==> src/rtl/morse_receiver.sv <==
// Morse receive path: samples line_in on each symbol tick, measures mark and
// space run lengths, assembles up to MAX_ELEMS dots/dashes and decodes the
// letter (S..Z) once a full inter-letter gap has been seen.
module morse_receiver #(
  parameter int MAX_ELEMS  = 4,
  parameter int DASH_MIN   = 2,
  parameter int MARK_MAX   = 3,
  parameter int LETTER_GAP = 3
) (
  input  logic       clk,
  input  logic       reset,
  input  logic       tick,
  input  logic       line_in,
  output logic [2:0] letter,
  output logic       valid,
  output logic       error,
  output logic       busy
);

  typedef enum logic [1:0] {IDLE, MARK, SPACE, EMIT} state_t;

  state_t     state_q, state_d;
  logic [2:0] run_q, run_d;
  logic [2:0] cnt_q, cnt_d;
  logic [3:0] pat_q, pat_d;
  logic       bad_q, bad_d;
  logic [2:0] letter_q, letter_d;
  logic       valid_q, valid_d;
  logic       error_q, error_d;

  logic [2:0] run_inc;
  logic [2:0] code;
  logic       hit;

  // Saturating run-length increment so a stuck mark parks at 7.
  assign run_inc = (run_q == 3'd7) ? 3'd7 : run_q + 3'd1;

  // Letter table lookup; bit 0 of the pattern is the first element sent.
  always_comb begin
    hit  = 1'b1;
    code = 3'd0;
    case ({cnt_q, pat_q})
      {3'd3, 4'b0000}: code = 3'd0; // S ...
      {3'd1, 4'b0001}: code = 3'd1; // T -
      {3'd3, 4'b0100}: code = 3'd2; // U ..-
      {3'd4, 4'b1000}: code = 3'd3; // V ...-
      {3'd3, 4'b0110}: code = 3'd4; // W .--
      {3'd4, 4'b1001}: code = 3'd5; // X -..-
      {3'd4, 4'b1101}: code = 3'd6; // Y -.--
      {3'd4, 4'b0011}: code = 3'd7; // Z --..
      default:         hit  = 1'b0;
    endcase
  end

  // Next-state logic: everything advances on tick, except EMIT which always
  // completes in one cycle and publishes the decoded result.
  always_comb begin
    state_d  = state_q;
    run_d    = run_q;
    cnt_d    = cnt_q;
    pat_d    = pat_q;
    bad_d    = bad_q;
    letter_d = letter_q;
    error_d  = error_q;
    valid_d  = 1'b0;
    case (state_q)
      IDLE: begin
        if (tick && line_in) begin
          state_d = MARK;
          run_d   = 3'd1;
        end
      end
      MARK: begin
        if (tick) begin
          if (line_in) begin
            run_d = run_inc;
          end else begin
            state_d = SPACE;
            run_d   = 3'd1;
            if (run_q > 3'(MARK_MAX)) bad_d = 1'b1;
            if (cnt_q == 3'(MAX_ELEMS)) begin
              bad_d = 1'b1;
            end else begin
              // Dash is any legal mark of DASH_MIN ticks or more.
              pat_d[cnt_q[1:0]] = (run_q >= 3'(DASH_MIN));
              cnt_d = cnt_q + 3'd1;
            end
          end
        end
      end
      SPACE: begin
        if (tick) begin
          if (line_in) begin
            state_d = MARK;
            run_d   = 3'd1;
          end else begin
            run_d = run_inc;
            if (run_inc >= 3'(LETTER_GAP)) state_d = EMIT;
          end
        end
      end
      EMIT: begin
        state_d = IDLE;
        valid_d = 1'b1;
        if (bad_q || !hit) begin
          error_d = 1'b1;
        end else begin
          error_d  = 1'b0;
          letter_d = code;
        end
        run_d = 3'd0;
        cnt_d = 3'd0;
        pat_d = 4'd0;
        bad_d = 1'b0;
      end
      default: state_d = IDLE;
    endcase
  end

  // State registers with synchronous reset; reset drops any partial letter.
  always_ff @(posedge clk) begin
    if (reset) begin
      state_q  <= IDLE;
      run_q    <= 3'd0;
      cnt_q    <= 3'd0;
      pat_q    <= 4'd0;
      bad_q    <= 1'b0;
      letter_q <= 3'd0;
      valid_q  <= 1'b0;
      error_q  <= 1'b0;
    end else begin
      state_q  <= state_d;
      run_q    <= run_d;
      cnt_q    <= cnt_d;
      pat_q    <= pat_d;
      bad_q    <= bad_d;
      letter_q <= letter_d;
      valid_q  <= valid_d;
      error_q  <= error_d;
    end
  end

  assign letter = letter_q;
  assign valid  = valid_q;
  assign error  = error_q;
  assign busy   = (state_q != IDLE);

endmodule

==> config.mk <==
export PLATFORM = ihp-sg13g2
export DESIGN_NAME = morse_receiver
export DESIGN_NICKNAME = d
export VERILOG_FILES = /design/src/rtl/morse_receiver.sv
export SDC_FILE = /design/constraint.sdc
export NUM_CORES = 1
export LEC_CHECK = 0
export BUFFER_PORTS_ARGS = -buffer_cell sg13g2_buf_2
export CAP_MARGIN = 10
export CORE_MARGIN = 35
export CORE_UTILIZATION = 51
export DETAILED_ROUTE_END_ITERATION = 10
export PLACE_DENSITY = 0.71
export REMOVE_ABC_BUFFERS = 1
export SYNTH_ARGS = -nofsm -noshare
export SYNTH_HDL_FRONTEND = slang
export SYNTH_SLANG_ARGS = --single-unit
==> constraint.sdc <==
create_clock -name clk -period 2.1 [get_ports clk]
set_clock_uncertainty 0.1 [all_clocks]
set_input_delay 0.42 -clock clk [delete_from_list [all_inputs] [get_ports clk]]
set_output_delay 0.42 -clock clk [all_outputs]
set_load 0.03 [all_outputs]
Word level (Yosys, flattened, before mapping)
Cells that the tools add are included.
{"block": "word_totals", "ff_bits": 18, "output_inout_bits": 6, "word_cells": 83}
{"block": "op_classes", "add_sub_neg": 2, "n_lt_le_gt_ge": 5, "n_eq_ne": 20, "n_mux": 34, "bitwise_logic": 1, "n_reduce_logical": 13}
{"op": "== test 7 bit, second input constant", "n": 4}
{"op": "2-to-1 mux 3 bit", "n": 9}
{"op": "== test 7 x 6 -> 1 bit, second input constant", "n": 3}
{"op": "one-hot mux 3 bit (7 select lines)", "n": 1}
{"op": "2-to-1 mux 2 bit", "n": 6}
{"op": "2-to-1 mux 4 bit", "n": 3}
{"op": "one-hot mux 3 bit (4 select lines)", "n": 1}
{"op": "!= test 2 bit, second input constant", "n": 5}
{"op": "2-to-1 mux 1 bit", "n": 8}
{"op": "one-hot mux 2 bit (4 select lines)", "n": 1}
{"op": "one-hot mux 4 bit (2 select lines)", "n": 1}
{"op": "AND reduction 4 bit", "n": 2}
{"op": "OR reduction 8 bit", "n": 1}
{"op": "== test 7 x 5 -> 1 bit, second input constant", "n": 1}
{"op": "adder 3 x 1 -> 3 bit, second input constant", "n": 2}
{"op": "== test 3 bit, second input constant", "n": 2}
{"op": "greater-or-equal comparator 3 x 2 -> 1 bit, second input constant", "n": 2}
{"op": "!= test 3 bit, second input constant", "n": 2}
{"op": "one-hot mux 3 bit (2 select lines)", "n": 1}
{"op": "AND reduction 5 bit", "n": 1}
{"op": "bitwise mux 4 bit", "n": 1}
{"op": "== test 2 bit, second input constant", "n": 2}
{"op": "nonzero test 2 bit", "n": 2}
{"op": "greater-than comparator 3 x 2 -> 1 bit, second input constant", "n": 1}
{"op": "other kinds (12)", "n": 13}

Logic depth before layout (Yosys ltp)
Gate-level depths: netlist (run 1).
{"block": "logic_depth", "word_depth": 9, "depth_mapped": 6}

Worst setup path after synthesis (run 1)
No wires, ideal clock.
{"block": "synth_path", "kind": "input to register", "from": "input line_in", "to": "register pat_q[0]", "arrival_ns": 0.976, "required_ns": 1.871, "setup_slack_ns": 0.896, "stages": 5, "cell_sequence": "nand2b_1 > nand2b_1 > nor3_1 > nand2_1 > o21ai_1"}
{"block": "synth_via", "elab_chain_cells": 2}
{"item": "start, declared", "line_no": "13", "source": "input logic line_in,"}
{"item": "!= test 2 bit (no source line)"}
{"item": "AND reduction 4 bit (no source line)"}
{"item": "end signal, assigned", "line_no": "135", "source": "pat_q <= pat_d;"}
{"item": "end, declared", "line_no": "25", "source": "logic [3:0] pat_q, pat_d;"}
No other way between the ends.
A chain may end at the register's enable or synchronous reset.

Worst setup path after layout (run 1)
{"block": "layout_path", "from": "register cnt_q[0]", "to": "register cnt_q[1]"}
{"block": "layout_via", "elab_chain_cells": 5}
{"item": "start, declared", "line_no": "24", "source": "logic [2:0] cnt_q, cnt_d;"}
{"item": "start signal, assigned", "line_no": "134", "source": "cnt_q <= cnt_d;"}
{"item": "adder 3 x 1 -> 3 bit", "line_no": "86", "source": "cnt_d = cnt_q + 3'd1;"}
{"item": "2-to-1 mux 3 bit", "line_no": "81", "source": "if (cnt_q == 3'(MAX_ELEMS)) begin"}
{"item": "2-to-1 mux 3 bit", "line_no": "75", "source": "if (line_in) begin"}
{"item": "2-to-1 mux 3 bit", "line_no": "74", "source": "if (tick) begin"}
{"item": "one-hot mux 3 bit (2 select lines)", "line_no": "66", "source": "case (state_q)"}
Parallel ways exist; a longest one is shown, timed or not. The select of a mux whose other input is x is not followed.

==> flow_summary_export.csv, run 1 <==
group,metric,value,unit
synthesis,post-synth-top-area-cell,"dfrbpq_1",
floorplan,rows,16,
sta,clock.fmax,749,MHz
clock_tree,root_buffer,"buf_2",
clock_tree,clock_sinks,18,
sta,min_period,1.34,ns
sta,worstMarginPinSlew,0.307,ns
layout,synthToLayoutAreaGrowth,8.35,%
clock_tree,cts.path.max_buffers,2,
sta,fin_tns_setup,0,ns
critical_path,worstPathRequired,2.06,ns
critical_path,cp_slowest_stage_delay,0.28,ns
critical_path,reg2reg_slack,0.76,ns
floorplan,dieArea,18100,um^2
clock_tree,ctsResizeCount,0,
placement,hpwlAfterDp,2.82,mm
route,routed_wirelength,3.60,mm
sta,setup_violations,0,
synthesis,synth.area.top_cells,"dfrbpq_1 41%, a21oi_1 6.4%, o21ai_1 6.4%, nand2_1 5.1%, nor2_1 4.4%",
clock_tree,cts_hold_buf,0,
synthesis,syn_inst,146,
critical_path,startpoint_type,"register",
critical_path,worstSetupPathType,"register to register",
route,drtIter0Drc,81,
critical_path,crit_arrival,1.29,ns
floorplan,num_tap_cells,0,
route,wl_metal4,93,um
placement,portBuffers,9,
placement,place_congestion,0.476,
global_route,grt_pass1_wl,5.97,mm
critical_path,endpoint_kind,"register",
clock_tree,postCtsSetupBuffers,0,
synthesis,synth_flop_cell,"dfrbpq_1",
sta,rsz0062_at_grt,"no",
synthesis,synthSimpleGateAreaFrac,0.327,
synthesis,ys_warn_count,1,
global_route,first_global_vias,1038,
layout,n_antenna_cell,0,
critical_path,cp_cell_sequence,"buf_1, nor2_2, a21oi_1, o21ai_1, o21ai_1, a21oi_1",
outcome,status,"complete, no violations",
clock_tree,cts_max_level,2,
synthesis,synthMuxAreaShare,0.0256,
sta,post-route-period-util,0.636,
critical_path,cp_max_fo,6,
sta,relSlewSlack,0.878,
global_route,grt_usage,0.0288,
layout,design_area,2310,um^2
route,drtAntennaViolNets,0,
clock_tree,path_clk_slew,0.05,ns
placement,place_area,2250,um^2
synthesis,synth_comb_area_leader,"simple AND/OR/NAND/NOR gates",
layout,nets,183,
critical_path,crit_slowest_cell,"o21ai_1",
sta,slew_violations,0,
synthesis,yosysTopAreaCellShare,0.414,
power,leakage,103,nW
synthesis,yosysSeqAreaShare,0.414,
global_route,grt_start_max_net_pins,9,
floorplan,ios,10,
synthesis,synth_seq_cells,18,
synthesis,synthDistinctLibCells,28,
power,pwr_density_cell,273,nW/um^2
sta,drv_fanout,0,
clock_tree,cts_buffers,5,
floorplan,core,3890,um^2
power,ir_worst_vdd,1.32,mV
route,detailedRoute.firstPassIterationCount,4,
global_route,grt.overflow.total,0,
clock_tree,cts_tree,"built",
route,route.metal3.wl,1.48,mm
worst_hold_path,holdCritPathClass,"register to register",
route,metal2_length,2.01,mm
synthesis,synth.cell_area,2130,um^2
route,viasPerCell,6.02,
route,top_layer,"Metal5",
floorplan,die_w,135,um
floorplan,dieHeight,135,um
job,cap_violations,0,
layout,mostFrequentLayoutCells,"18 x dfrbpq_1, 18 x tiehi, 15 x nand2_1, 15 x a21oi_1, 15 x o21ai_1",
route,drcViolationCount,0,
route,num_vias,1078,
sta,finalHoldViolCount,0,
layout,drive_gt1_frac,0.0950,
route,wl_per_cell,20.1,um
global_route,antenna_found_initial,0,
synthesis,synth_xor_area_frac,0.00682,
floorplan,start_util,0.547,
synthesis,synth-compound-area-share,0.145,
synthesis,synth_area_per_cell,14.6,um^2
clock_tree,clock_latency,0.19,ns
==> per-stage QoR <==
step	hold slack, ns	util	worst slack (ns)	cells	power, W
2_1_floorplan	0.189	-	0.896	157	0.000497
3_3_place_gp	0.192	0.578	0.716	172	0.000510
3_5_place_dp	0.197	0.578	0.679	172	0.000510
4_1_cts	0.212	0.593	0.776	179	0.000632
5_1_grt	0.226	0.593	0.658	179	0.000648
6_report	0.209	0.593	0.765	179	0.000629
==> worst paths after layout <==
path | endpoint | startpoint | depth (start not counted)
worst max-delay path | cnt_q[1] | cnt_q[0] | 6
worst min-delay path | letter[2] | letter[2] | 2
worst max register to register | cnt_q[1] | cnt_q[0] | 6
worst min register to register | letter[2] | letter[2] | 2
==> flip-flops by register name, summed over array words and instances, names as in the netlist <==
signal	flops
cnt_q	3
error	1
pat_q	4
letter	3
valid	1
state_q	2
bad_q	1
run_q	3
==> routing by layer <==
layer   global-route usage  vias up
Metal1                   -      564
Metal2              0.0723      477
Metal3              0.0458       35
Metal4                   0        2
Metal5                   0        -
==> report_power, final <==
group | internal (W) | total, W | switching [W]
combinational | 0.0000118 | 0.0000338 | 0.0000219
sequential | 0.000466 | 0.000469 | 0.00000330
clock | 0.0000502 | 0.000126 | 0.0000753
==> synth_stat cells, types with 4 or more instances <==
cell / n
nand2_1: 15
nor3_1: 5
dfrbpq_1: 18
nor4_1: 6
inv_1: 7
nand2b_1: 7
o21ai_1: 15
a21oi_1: 15
nor2b_1: 10
nor2_1: 13
nand3_1: 4
==> cell families (layout without fill, tap and decap cells) <==
family                 Yosys count  after routing
buffers and inverters           13             29
multiplexers                     3              3
other                            1             18
AO/OA/AOI/OAI                   33             33
AND/OR/NAND/NOR                 77             77
XOR/XNOR                         1              1
flip-flops                      18             18
==> layout make-up <==
type | instances | area [um^2]
Inverter | 7 | 38.1
Clock inverter | 2 | 10.9
Multi-Input combinational cell | 114 | 1070
Timing Repair Buffer | 15 | 125
Clock buffer | 5 | 45.4
Fill cell | 227 | 1580
Sequential cell | 18 | 882
Tie cell | 18 | 131
==> worst max-delay path: cells and delay by family (launching register included) <==
kind                   cells  cell delay, ns
and+or+nand+nor            1            0.15
buffers and inverters      1            0.13
AOI/OAI and AO/OA          4            0.61
DFF                        1            0.22
Note: power is estimated with default switching activity, not from simulation.
==> inputs of run 2 (changes only) <==
- PLACE_DENSITY: 0.71 -> 0.74
- clock period: 2.1 -> 1.1 ns (I/O delays scaled with it)
==> flow_summary_export.csv, run 2 (synthesis results as in run 1) <==
group,metric,value,unit
critical_path,worstPathRequired,1.08,ns
route,route.metal3.wl,1.60,mm
global_route,grt_pass1_wl,6.34,mm
outcome,violations,"setup timing",
worst_hold_path,holdCritPathClass,"primary input to register",
clock_tree,root_buffer,"buf_2",
layout,fillers,212,
sta,clock.fmax,876,MHz
sta,setup_violations,6,
clock_tree,cts_buffers,5,
route,viasPerCell,5.68,
route,top_layer,"Metal4",
clock_tree,path_clk_slew,0.06,ns
placement,portBuffers,9,
placement,hpwlAfterDp,3.16,mm
route,routed_wirelength,3.99,mm
critical_path,startpoint_type,"register",
job,cap_violations,0,
critical_path,worstSetupPathType,"register to register",
layout,layout_commonest_cell,"buf_1",
worst_hold_path,min-delay-start,"reset",
layout,mostFrequentLayoutCells,"32 x buf_1, 18 x tiehi, 17 x buf_2",
global_route,grt.overflow.total,0,
critical_path,cp-startpoint,"cnt_q[0]",
placement,place_area,2440,um^2
layout,design_area,2610,um^2
power,ir_worst_vdd,4.56,mV
power,leakage,88.7,nW
layout,largest_reg_flops,4,
clock_tree,clock_latency,0.19,ns
layout,drive_gt1_frac,0.176,
route,detailedRoute.firstPassIterationCount,4,
sta,relSlewSlack,0.924,
floorplan,rows,16,
worst_hold_path,min_path_cells,2,
power,pwr_density_cell,464,nW/um^2
route,drtAntennaViolNets,0,
critical_path,critPathBufInv,1,
route,wl_metal4,171,um
floorplan,dieArea,18100,um^2
layout,n_antenna_cell,0,
clock_tree,cts_tree,"built",
route,drtIter0Drc,58,
clock_tree,cts_max_level,2,
floorplan,ios,10,
floorplan,dieHeight,135,um
critical_path,cp_cell_sequence,"buf_1, nand2_1, nor4_2, a22oi_1, nor2b_2, mux2_1",
route,drcViolationCount,0,
placement,dp_cells,197,
critical_path,endpoint_kind,"register",
critical_path,crit_arrival,1.12,ns
sta,drv_fanout,0,
critical_path,r2r-start,"cnt_q[0]",
sta,worstMarginPinSlew,0.190,ns
global_route,antenna_found_initial,0,
sta,whs,0.104,ns
sta,fin_tns_setup,-0.144,ns
layout,nets,214,
sta,post-route-period-util,1.04,
placement,place_congestion,0.476,
route,wl_per_cell,19.0,um
critical_path,cp_slowest_stage_delay,0.23,ns
sta,slew_violations,0,
floorplan,num_tap_cells,0,
critical_path,reg2regPathDepth,6,
sta,rsz0062_at_grt,"yes",
route,num_vias,1192,
layout,regMostFlops,"pat_q",
global_route,first_global_vias,1112,
critical_path,worst-path-stages,6,
clock_tree,cts_hold_buf,0,
critical_path,cp_max_fo,6,
sta,fin_ws,-0.0418,ns
floorplan,die_w,135,um
layout,synthToLayoutAreaGrowth,22.6,%
layout,final_cells,210,
critical_path,path_delay_family,"simple AND/OR/NAND/NOR gates",
floorplan,start_util,0.547,
sta,min_period,1.14,ns
global_route,grt_start_max_net_pins,8,
floorplan,core,3890,um^2
clock_tree,clock_sinks,18,
global_route,grt_usage,0.0307,
sta,finalHoldViolCount,0,
outcome,status,"finished, violations left",
route,metal2_length,2.21,mm
critical_path,crit_slowest_cell,"dfrbpq_2",
layout,fin_util,0.671,
clock_tree,cts.path.max_buffers,2,
run 2: cell types whose count changed in the layout (fill, tap and decap cells not counted), moves of 2 or more:
| cell | previous run | this run |
|---|---|---|
| buf_1 | 6 | 32 |
| buf_2 | 14 | 17 |
| buf_4 | 0 | 2 |
| dfrbpq_1 | 18 | 12 |
| dfrbpq_2 | 0 | 6 |
| inv_1 | 9 | 6 |
| inv_2 | 0 | 3 |
| nor4_1 | 6 | 4 |
| nor4_2 | 0 | 2 |
run 2: layer usage:
| layer | global-route usage | vias to the layer above |
|---|---|---|
| Metal1 | - | 629 |
| Metal2 | 0.0788 | 530 |
| Metal3 | 0.0472 | 33 |
| Metal4 | 0 | 0 |
| Metal5 | 0 | - |
run 2: layout make-up:
class / instances / area, um^2 / area share
Clock buffer: 5 / 45.4 / 0.0174
Clock inverter: 2 / 10.9 / 0.00417
Inverter: 7 / 43.5 / 0.0167
Multi-Input combinational cell: 114 / 1120 / 0.428
Sequential cell: 18 / 893 / 0.342
Tie cell: 18 / 131 / 0.0501
Timing Repair Buffer: 46 / 370 / 0.142
run 2: final timing paths:
| check | end | slack (ns) |
|---|---|---|
| max reg2reg | letter[1] | -0.04 |
| min | run_q[0] | 0.10 |
| max | letter[1] | -0.04 |
| min reg2reg | letter[2] | 0.20 |
run 2: worst register-to-register path: cells and delay by family (launching register included):
| family | cells | stage delay (ns) |
|---|---|---|
| buffers and inverters | 1 | 0.11 |
| AOI/OAI and AO/OA | 1 | 0.11 |
| muxes | 1 | 0.15 |
| DFF | 1 | 0.23 |
| and+or+nand+nor | 3 | 0.33 |
run 2: what timing repair did:
action | 4_1_cts | 5_1_grt
resized for setup | 7 | 12
setup endpoints to repair | 5 | 10
setup buffers | 2 | 4
pin swaps | 3 | 10
cloned | 0 | 0
run 2: through the flow:
step	setup slack (ns)	total power (W)
after floorplan	-0.00240	0.000949
after global placement	-0.0286	0.000981
after detailed placement	-0.0409	0.000983
after CTS	-0.0264	0.00121
after global routing	-0.117	0.00125
final	-0.0418	0.00121
run 2: power by group:
| group | switching [W] | total (W) | internal [W] |
|---|---|---|---|
| clock | 0.000137 | 0.000232 | 0.0000955 |
| sequential | 0.00000542 | 0.000898 | 0.000892 |
| combinational | 0.0000480 | 0.0000807 | 0.0000327 |
